[src/rtl/fetch_q.sv]
// Purpose : instruction prefetch queue; one outstanding memory read, DEPTH-entry buffer, branch flush.
// Latency : request issues combinationally in RUN; a push at edge N makes instr_valid visible in cycle N+1.
// Backpressure: no issue unless a free entry exists for the outstanding slot; instr_take pops the head.
//
// Ports:
//   clk, rst_f                 - clock, asynchronous active-high reset
//   br_taken, br_addr          - redirect pulse and its word-address target
//   mem_req, mem_addr          - read request to instruction memory (held until mem_ack)
//   mem_ack, mem_rdata         - read completion and instruction word
//   instr_valid, instr_out,
//   instr_pc, instr_take       - head of the prefetch buffer and consumer pop
module fetch_q #(
    parameter int          DEPTH    = 4,
    parameter logic [15:0] RESET_PC = 16'h0000
) (
    input  logic        clk,
    input  logic        rst_f,
    input  logic        br_taken,
    input  logic [15:0] br_addr,
    output logic        mem_req,
    output logic [15:0] mem_addr,
    input  logic        mem_ack,
    input  logic [31:0] mem_rdata,
    output logic        instr_valid,
    output logic [31:0] instr_out,
    output logic [15:0] instr_pc,
    input  logic        instr_take
);

    localparam int AW = $clog2(DEPTH);
    localparam logic [AW:0] FULL_CNT = (AW+1)'(DEPTH);

    typedef struct packed {
        logic [31:0] instr;
        logic [15:0] pc;
    } entry_t;

    typedef enum logic [1:0] {
        ST_RUN   = 2'd0,   // nothing outstanding
        ST_WAIT  = 2'd1,   // one request outstanding, data will be kept
        ST_DRAIN = 2'd2    // one request outstanding, data will be dropped
    } state_t;

    state_t        state_q, state_d;
    entry_t        fifo_q [DEPTH];
    logic [AW-1:0] head_q, tail_q;
    logic [AW:0]   count_q;
    logic [15:0]   fetch_pc_q;
    logic [15:0]   req_addr_q;   // address of the outstanding request
    logic          ack_q;        // an ack completed last cycle; keeps mem_req low for one cycle

    logic issue, push, pop;

    always_comb begin
        state_d = state_q;
        // Issuing in RUN never overflows: with nothing outstanding, count < DEPTH
        // guarantees a slot for the returning word. Reset gating keeps mem_req low
        // while rst_f is held even though the state already reads RUN.
        issue = (state_q == ST_RUN) && !rst_f && !ack_q && !br_taken && (count_q < FULL_CNT);
        push  = (state_q == ST_WAIT) && mem_ack && !br_taken;
        pop   = instr_take && (count_q != '0) && !br_taken;

        case (state_q)
            ST_RUN: begin
                if (issue) state_d = ST_WAIT;
            end
            ST_WAIT: begin
                if (mem_ack)       state_d = ST_RUN;
                else if (br_taken) state_d = ST_DRAIN;
            end
            ST_DRAIN: begin
                if (mem_ack) state_d = ST_RUN;
            end
            default: state_d = ST_RUN;
        endcase
    end

    always_ff @(posedge clk or posedge rst_f) begin
        if (rst_f) begin
            state_q    <= ST_RUN;
            head_q     <= '0;
            tail_q     <= '0;
            count_q    <= '0;
            fetch_pc_q <= RESET_PC;
            req_addr_q <= RESET_PC;
            ack_q      <= 1'b0;
            for (int i = 0; i < DEPTH; i++) fifo_q[i] <= '0;
        end else begin
            state_q <= state_d;
            ack_q   <= (state_q != ST_RUN) && mem_ack;
            if (issue) req_addr_q <= fetch_pc_q;

            if (br_taken) begin
                // Flush wins over any coincident push or pop.
                head_q     <= '0;
                tail_q     <= '0;
                count_q    <= '0;
                fetch_pc_q <= br_addr;
            end else begin
                if (push) begin
                    fifo_q[tail_q] <= '{instr: mem_rdata, pc: req_addr_q};
                    tail_q         <= tail_q + AW'(1);
                    fetch_pc_q     <= fetch_pc_q + 16'd1;
                end
                if (pop) head_q <= head_q + AW'(1);
                case ({push, pop})
                    2'b10:   count_q <= count_q + (AW+1)'(1);
                    2'b01:   count_q <= count_q - (AW+1)'(1);
                    default: count_q <= count_q;
                endcase
            end
        end
    end

    // While a request is outstanding fetch_pc may already hold a redirect target,
    // so the held request address drives the bus instead.
    assign mem_req     = issue || (state_q != ST_RUN);
    assign mem_addr    = (state_q == ST_RUN) ? fetch_pc_q : req_addr_q;
    assign instr_valid = (count_q != '0);
    assign instr_out   = fifo_q[head_q].instr;
    assign instr_pc    = fifo_q[head_q].pc;

endmodule

[config.mk]
export PLATFORM = ihp-sg13g2
export DESIGN_NAME = fetch_q
export DESIGN_NICKNAME = d
export VERILOG_FILES = /design/src/rtl/fetch_q.sv
export SDC_FILE = /design/constraint.sdc
export NUM_CORES = 1
export LEC_CHECK = 0
export ABC_AREA = 1
export BUFFER_PORTS_ARGS = -buffer_cell sg13g2_buf_2
export CORE_UTILIZATION = 58
export DETAILED_ROUTE_END_ITERATION = 8
export GPL_ROUTABILITY_DRIVEN = 0
export PLACE_DENSITY = 0.82
export SLEW_MARGIN = 20
export SYNTH_ARGS = -nofsm -noshare
export SYNTH_HDL_FRONTEND = slang
export SYNTH_SLANG_ARGS = --single-unit
[constraint.sdc]
create_clock -name clk -period 5.98 [get_ports clk]
set_input_delay 1.196 -clock clk [delete_from_list [all_inputs] [get_ports clk]]
set_output_delay 1.196 -clock clk [all_outputs]
set_load 0.05 [all_outputs]
==> impl_metrics.toml, run 1 <==
[clock_tree]
clockBufferDepth = 3
cts_setup_buffers = 0
cts.clk_slew.worst_paths_ns = 0.03
ctsHoldBuffers = 0
post_cts_resized = 0
cts-root-buf = "buf_8"
clkLatencyLatePin_ns = 0.29
cts_buffers = 39
clock-sinks = 234
h-tree-depth = 3
cts_tree = "done"

[floorplan]
die_x_um = 218
rows = 48
ios = 119
die_h_um = 218
taps = 0
core-area_mm2 = 0.0331
start_util_pct = 58.7
die_area_mm2 = 0.0475

[placed_design]
placed_cell_area_mm2 = 0.0210
dp.final_hpwl_um = 28200
port_buffers = 118

[final_layout]
final_nets = 1486
layout_common_cells = "nand2_1, dfrbpq_1, o21ai_1, buf_1, buf_2"
drive_gt1_share_pct = 11.6
fillers = 1558
syn2layout_area_growth_pct = 16.7
final_area_mm2 = 0.0227
layout_commonest_cell = "nand2_1"
diodes = 0

[critical_path]
cp.required_ns = 6.14
arrival_ns = 3.32
startpoint_type = "input port"
r2r.worst_path.cells = 14
critPathMaxFanout = 8
endpoint_kind = "register"
path_class = "in -> reg"

[power_and_ir_drop]
total_power_uw = 5590
ir_drop_mv = 3.75
p_leak_uw = 0.798
power_density_mw_per_mm2 = 246

[route]
ant_nets = 0
drt_wl_total_um = 37300
first_iter_violations = 525
drc = 0
wl_per_cell_um = 26.0
vias = 9144
viasPerCell = 6.38
dr.pass1.iters = 5

[sta]
finalHoldViolations = 0
period_minus_slack_ns = 3.16
setup_tns_ns = 0
tightest_slew_ns = 0.329
rsz0062_at_grt = "no"
setup_viol = 0
finalCritPeriodShare_pct = 52.8
final_max_slew_viol_count = 0
slew_headroom_pct = 86.9
skew_ns = 0.00941
max_freq_ghz = 0.317
drv_fanout = 0

[min_path]
hp-class = "reg -> reg"
holdPathStages = 2

[synth]
yosysUniqueCellTypes = 24
yosys_most_used_dff = "dfrbpq_1"
ys_seq_area_share_pct = 59.0
synthTopCellsByArea = "dfrbpq_1, nand2_1, o21ai_1"
synth_area_mm2 = 0.0194
ys_ff_latch = 234
synth.net_count = 1259
synthCells = 1206
synth_top_cell_area_share_pct = 59.0
yosysTopAreaCell = "dfrbpq_1"
yosys_warnings = 1
avgSynthCellArea_um2 = 16.1

[grt]
overflow = 0
grt_pass1_vias = 9111
track_usage_pct = 10.3
grt_max_degree = 9
grt_pass1_wl_um = 59200
antenna_found_initial = 0

[job]
maxCapViolCount = 0

[status]
status = "finished, final reports clean"
==> per-stage QoR <==
stage | hold slack (ns) | setup WS, ns | instances | utilization (%)
6_report | 0.285 | 2.82 | 1434 | 68.5
5_1_grt | 0.297 | 2.63 | 1434 | 68.5
4_1_cts | 0.289 | 2.88 | 1434 | 68.5
3_5_place_dp | 0.281 | 2.58 | 1392 | 63.3
3_3_place_gp | 0.277 | 2.71 | 1392 | 63.3
2_1_floorplan | 0.268 | 0.618 | 1206 | -
==> area by class of cell <==
type,instances,area (um^2),area share [%]
Clock buffer,42,1710,7.54
Inverter,74,403,1.78
Multi-Input combinational cell,807,6870,30.3
Sequential cell,234,11500,50.6
Timing Repair Buffer,277,2220,9.81
==> flip-flops by register name, indices dropped and copies added, names as in the netlist <==
signal,flops
ack_q,1
count_q,3
fetch_pc_q,16
fifo_q,192
head_q,2
req_addr_q,16
state_q,2
tail_q,2
==> metal layers <==
metal / global-route usage [%] / routed length, um / vias up
Metal2: 25.6 / 19100 / 4233
Metal4: 0.269 / 1350 / 5
Metal3: 16.3 / 16800 / 231
Metal5: 0 / 27 / -
Metal1: - / - / 4675
==> cells by family after synthesis <==
group	share of synthesized area [%]
AND/OR/NAND/NOR	15.4
AO/OA/AOI/OAI	19.3
multiplexers	0.187
flip-flops	59.0
buffers and inverters	5.60
XOR/XNOR	0.449
==> critical path: stages <==
cell and delay (ns):
buf_2 0.06, inv_1 0.04, nor3_1 0.25, inv_1 0.09, nor2_2 0.15, inv_1 0.16
nor2_1 0.14, nand2_1 0.24, buf_1 0.19, buf_1 0.15, buf_1 0.14, buf_1 0.14
buf_1 0.13, buf_1 0.13, o21ai_1 0.09
==> power by group <==
group	switching, uW	total, uW	internal [uW]
logic	986	1380	392
clock network	458	1370	910
registers	151	2840	2690
total	1600	5590	3990
==> final timing paths <==
check | startpoint | to | slack [ns]
worst max-delay path | mem_ack | fifo_q[70] | 2.82
worst min register to register | req_addr_q[3] | req_addr_q[3] | 0.29
min in group asynchronous | rst_f | fetch_pc_q[1] | 1.24
worst max register to register | state_q[0] | fifo_q[70] | 3.55
max in group asynchronous | rst_f | fifo_q[134] | 3.66
worst min-delay path | req_addr_q[3] | req_addr_q[3] | 0.29
==> cell usage after synthesis (2+ instances only) <==
master and n:
a21oi_1 108, buf_1 81, nor3_1 3, inv_1 74
o21ai_1 232, nand4_1 2, nor3_2 3, nand3_1 17
a21o_1 2, a22oi_1 59, xnor2_1 5, nor2_1 17
mux2_1 2, nand2_2 2, buf_2 9, dfrbpq_1 234
nand3b_1 3, nand2_1 347
(Power assumes the default switching activity.)
==> run 2, diff against run 1 <==
Settings changed: CORE_UTILIZATION 58 to 53, PLACE_DENSITY 0.82 to 0.79.
Clock period 5.98 ns to 2.55 ns, I/O delays scaled along.
==> run 2 against run 1 <==
Non-clock buffer count rose by 16; sequential share of layout area is 0.37 points lower; via count grew 0.81%; register-to-register slack got worse by 2.9 ns; critical endpoint is now instr_out[8]; worst setup slack got worse by 2.5 ns; largest cell class unchanged; sequential cell count did not move; power is 140% higher; hold slack gained 0.0015 ns; die area rose by 7.9%; clock-buffer cell count unchanged.
==> impl_metrics.toml, run 2 (synthesis results as in run 1) <==
[status]
status = "finished, final reports clean"

[min_path]
min_from = "fifo_q[74]"
hp-class = "reg -> reg"

[critical_path]
arrival_ns = 1.74
r2r-start = "state_q[0]"
path_class = "reg -> out"
endpoint_kind = "output pin"
worstSetupStartpoint = "head_q[0]"
cp.required_ns = 2.04
startpoint_type = "register"
critPathMaxFanout = 8

[route]
wl_per_cell_um = 26.6
first_iter_violations = 518
wl_metal3_um = 17400
dr.pass1.iters = 4
viasPerCell = 6.36
drc = 0
drt_wl_total_um = 38600
metal4_length_um = 1450
ant_nets = 0
wl_metal2_um = 19700
vias = 9218

[final_layout]
finalNonFillerCells = 1450
syn2layout_area_growth_pct = 17.6
largest_register = "fifo_q"
drive_gt1_share_pct = 12.4
fillers = 1786
final-seq-area_mm2 = 0.0115
multi_input_area_mm2 = 0.00687
final_nets = 1502
layout_common_cells = "nand2_1, dfrbpq_1, o21ai_1, buf_1, buf_2"
layout_commonest_cell = "nand2_1"
final_area_mm2 = 0.0228
diodes = 0
largest_register_ffs = 192
top_regs = "fifo_q: 192 flops, fetch_pc_q: 16 flops, req_addr_q: 16 flops"

[floorplan]
start_util_pct = 53.8
rows = 50
core-area_mm2 = 0.0361
taps = 0
ios = 119
die_x_um = 226
die_area_mm2 = 0.0513
die_h_um = 226

[sta]
max_freq_ghz = 0.444
skew_ns = 0.00814
finalCritPeriodShare_pct = 88.4
setup_viol = 0
rsz0062_at_grt = "no"
finalHoldViolations = 0
period_minus_slack_ns = 2.25
slew_headroom_pct = 83.7
setup_tns_ns = 0
drv_fanout = 0
final_max_slew_viol_count = 0
tightest_slew_ns = 0.408

[placed_design]
place_inst = 1408
dp.final_hpwl_um = 29000
placed_cell_area_mm2 = 0.0211
port_buffers = 118

[grt]
antenna_found_initial = 0
track_usage_pct = 9.85
grt_max_degree = 9
grt_pass1_vias = 9229
grt_pass1_wl_um = 61100
overflow = 0

[clock_tree]
cts_setup_buffers = 0
cts-root-buf = "buf_8"
clockBufferDepth = 3
clock-sinks = 234
cts_buffers = 39
cts_tree = "done"
post_cts_resized = 0
clkLatencyLatePin_ns = 0.29
h-tree-depth = 3
ctsHoldBuffers = 0
cts.clk_slew.worst_paths_ns = 0.02

[power_and_ir_drop]
ir_drop_mv = 7.76
p_leak_uw = 0.978
power_density_mw_per_mm2 = 575

[job]
maxCapViolCount = 0
-- run 2: cell count changes in the layout (fill, tap and decap cells not counted) --
| cell | previous run | this run |
|---|---|---|
| buf_4 | 0 | 4 |
| buf_2 | 118 | 127 |
| buf_1 | 159 | 162 |
| inv_4 | 0 | 1 |
| inv_1 | 74 | 73 |
-- run 2: area by class of cell --
| cell class | count | share of cell area, % |
|---|---|---|
| repair buffers | 293 | 10.4 |
| flip-flops and latches | 234 | 50.2 |
| inverters | 74 | 1.79 |
| clock buffers | 42 | 7.48 |
| multi-input cells | 807 | 30.1 |
-- run 2: critical path, stage by stage (launching register included) --
cell	delay (ns)
dfrbpq_1	0.28
buf_1	0.21
buf_1	0.17
buf_1	0.20
buf_1	0.20
a21oi_1	0.11
a22oi_1	0.10
buf_2	0.17
-- run 2: worst paths after layout --
kind,to,slack (ns),cells after the start
hold / removal,fifo_q[74],0.29,2
hold reg to reg,fifo_q[74],0.29,2
setup reg to reg,fifo_q[62],0.64,11
max in group asynchronous,fifo_q[131],1.38,5
min in group asynchronous,fetch_pc_q[0],0.56,3
setup / recovery,instr_out[8],0.30,7
-- run 2: stage by stage --
stage	total power (uW)	worst slack (ns)	hold WS (ns)	util, %
finish	13100	0.297	0.287	63.2
floorplan	8860	0.803	0.268	-
global route	13600	0.113	0.297	63.2
global placement	9860	0.573	0.276	58.5
CTS	13200	0.277	0.289	63.2
detailed placement	9940	0.354	0.281	58.5
-- run 2: power by group --
group,switching (uW),total (uW),internal [uW]
sequential,353,6650,6300
clock,1080,3220,2130
combinational,2330,3260,927
total,3770,13100,9360
-- run 2: per-layer routing --
metal,share of wire (%),up-vias,global-route usage (%)
Metal5,0,-,0
Metal4,3.8,0,0.162
Metal3,45,255,15.9
Metal2,51,4260,24.2
Metal1,-,4703,-
==> run 3, diff against run 2 <==
Settings changed: CORE_UTILIZATION 53 to 30, PLACE_DENSITY 0.79 to unset.
==> run 3 against run 2 <==
Cell area fell by 0.25%; power is 0.36% higher; utilization down 27 points; largest cell class unchanged; critical path type unchanged.
==> impl_metrics.toml, run 3 (synthesis results as in run 1) <==
[grt]
grt_pass1_vias = 9279
grt_pass1_wl_um = 63100
grt_max_degree = 9
antenna_found_initial = 0
track_usage_pct = 6.31
overflow = 0

[clock_tree]
clockBufferDepth = 3
post_cts_resized = 0
cts_setup_buffers = 0
h-tree-depth = 3
ctsHoldBuffers = 0
clock-sinks = 234
cts_tree = "done"
cts.clk_slew.worst_paths_ns = 0.02
clkLatencyLatePin_ns = 0.29
cts-root-buf = "buf_8"
cts_buffers = 39

[sta]
max_freq_ghz = 0.449
rsz0062_at_grt = "no"
final_max_slew_viol_count = 0
fin_ws_ns = 0.321
skew_ns = 0.00772
finalCritPeriodShare_pct = 87.4
setup_viol = 0
slew_headroom_pct = 85.2
tightest_slew_ns = 0.371
period_minus_slack_ns = 2.23
setup_tns_ns = 0
drv_fanout = 0
finalHoldViolations = 0

[floorplan]
die_x_um = 289
rows = 66
ios = 119
start_util_pct = 30.7
die_h_um = 289
core-area_mm2 = 0.0633
taps = 0
die_area_mm2 = 0.0838

[route]
wl_per_cell_um = 28.3
wl_metal3_um = 20400
ant_nets = 0
vias = 9121
metal4_length_um = 815
dr.pass1.iters = 5
drt_wl_total_um = 40900
first_iter_violations = 521
drc = 0
wl_metal2_um = 19700
viasPerCell = 6.31

[critical_path]
critPathMaxFanout = 8
crit_buf_inv = 5
cp.required_ns = 2.04
critPathTopFamily = "buffers and inverters"
startpoint_type = "register"
path_class = "reg -> out"
arrival_ns = 1.72
cp_common_cell = "buf_1"
worst_path_largest_cell_delay_ns = 0.25
r2r_slack_ns = 0.68
endpoint_kind = "output pin"
worstPathCellList = "buf_1 -> buf_1 -> buf_1 -> buf_1 -> a21oi_1 -> a22oi_1 -> buf_2"
slowest_stage = "buf_1"

[final_layout]
syn2layout_area_growth_pct = 17.3
largest_register = "fifo_q"
largest_register_ffs = 192
final_util_pct = 36.0
layout_commonest_cell = "nand2_1"
final_nets = 1497
top_regs = "fifo_q: 192 flops, fetch_pc_q: 16 flops, req_addr_q: 16 flops"
diodes = 0
layout_common_cells = "nand2_1, dfrbpq_1, o21ai_1, buf_1, buf_2"
drive_gt1_share_pct = 12.1
fillers = 3994

[power_and_ir_drop]
power_density_mw_per_mm2 = 578
ir_drop_mv = 7.26
p_leak_uw = 2.67

[min_path]
hp-class = "reg -> reg"

[status]
status = "finished, final reports clean"

[placed_design]
dp.final_hpwl_um = 31300
dp_slack_ns = 0.328
port_buffers = 118

[job]
maxCapViolCount = 0
==> run 3: area by class of cell <==
type | instances | area [um^2] | area share [%]
Timing Repair Buffer | 288 | 2330 | 10.2
Sequential cell | 234 | 11500 | 50.3
Inverter | 74 | 408 | 1.79
Multi-Input combinational cell | 807 | 6870 | 30.2
Clock buffer | 42 | 1710 | 7.50
==> run 3: worst reg2reg max path, stage delays in order (launching register included) <==
cell      delay (ns)
dfrbpq_1        0.20
inv_1           0.06
nor3_1          0.26
inv_1           0.09
nor2_2          0.06
buf_1           0.18
nand3_1         0.36
buf_1           0.21
buf_1           0.19
o21ai_1         0.13
==> run 3: worst paths after layout <==
kind / start / endpoint / depth (start not counted)
worst min register to register: req_addr_q[3] / req_addr_q[3] / 2
max in group asynchronous: rst_f / fifo_q[39] / 5
worst max register to register: state_q[0] / fifo_q[3] / 9
worst min-delay path: req_addr_q[3] / req_addr_q[3] / 2
min in group asynchronous: rst_f / fifo_q[48] / 2
worst max-delay path: head_q[0] / instr_pc[9] / 7
==> run 3: layer usage <==
layer | GRT usage, % | part of all wire [%]
Metal2 | 14.1 | 48
Metal3 | 11.3 | 50
Metal4 | 0.0307 | 2.0
Metal5 | 0 | 0.049
==> run 3: report_power, final <==
| part | internal [uW] | switching [uW] |
|---|---|---|
| sequential | 6300 | 333 |
| combinational | 926 | 2390 |
| clock | 2130 | 1090 |
==> run 3: stage by stage <==
step | cells | power [uW] | hold WS [ns] | cell area, um^2
after floorplan | 1206 | 8860 | 0.268 | 19400
after CTS | 1445 | 13300 | 0.289 | 22800
after global placement | 1403 | 9960 | 0.278 | 21100
final | 1445 | 13200 | 0.285 | 22800
after detailed placement | 1403 | 10000 | 0.281 | 21100
after global routing | 1445 | 13700 | 0.296 | 22800
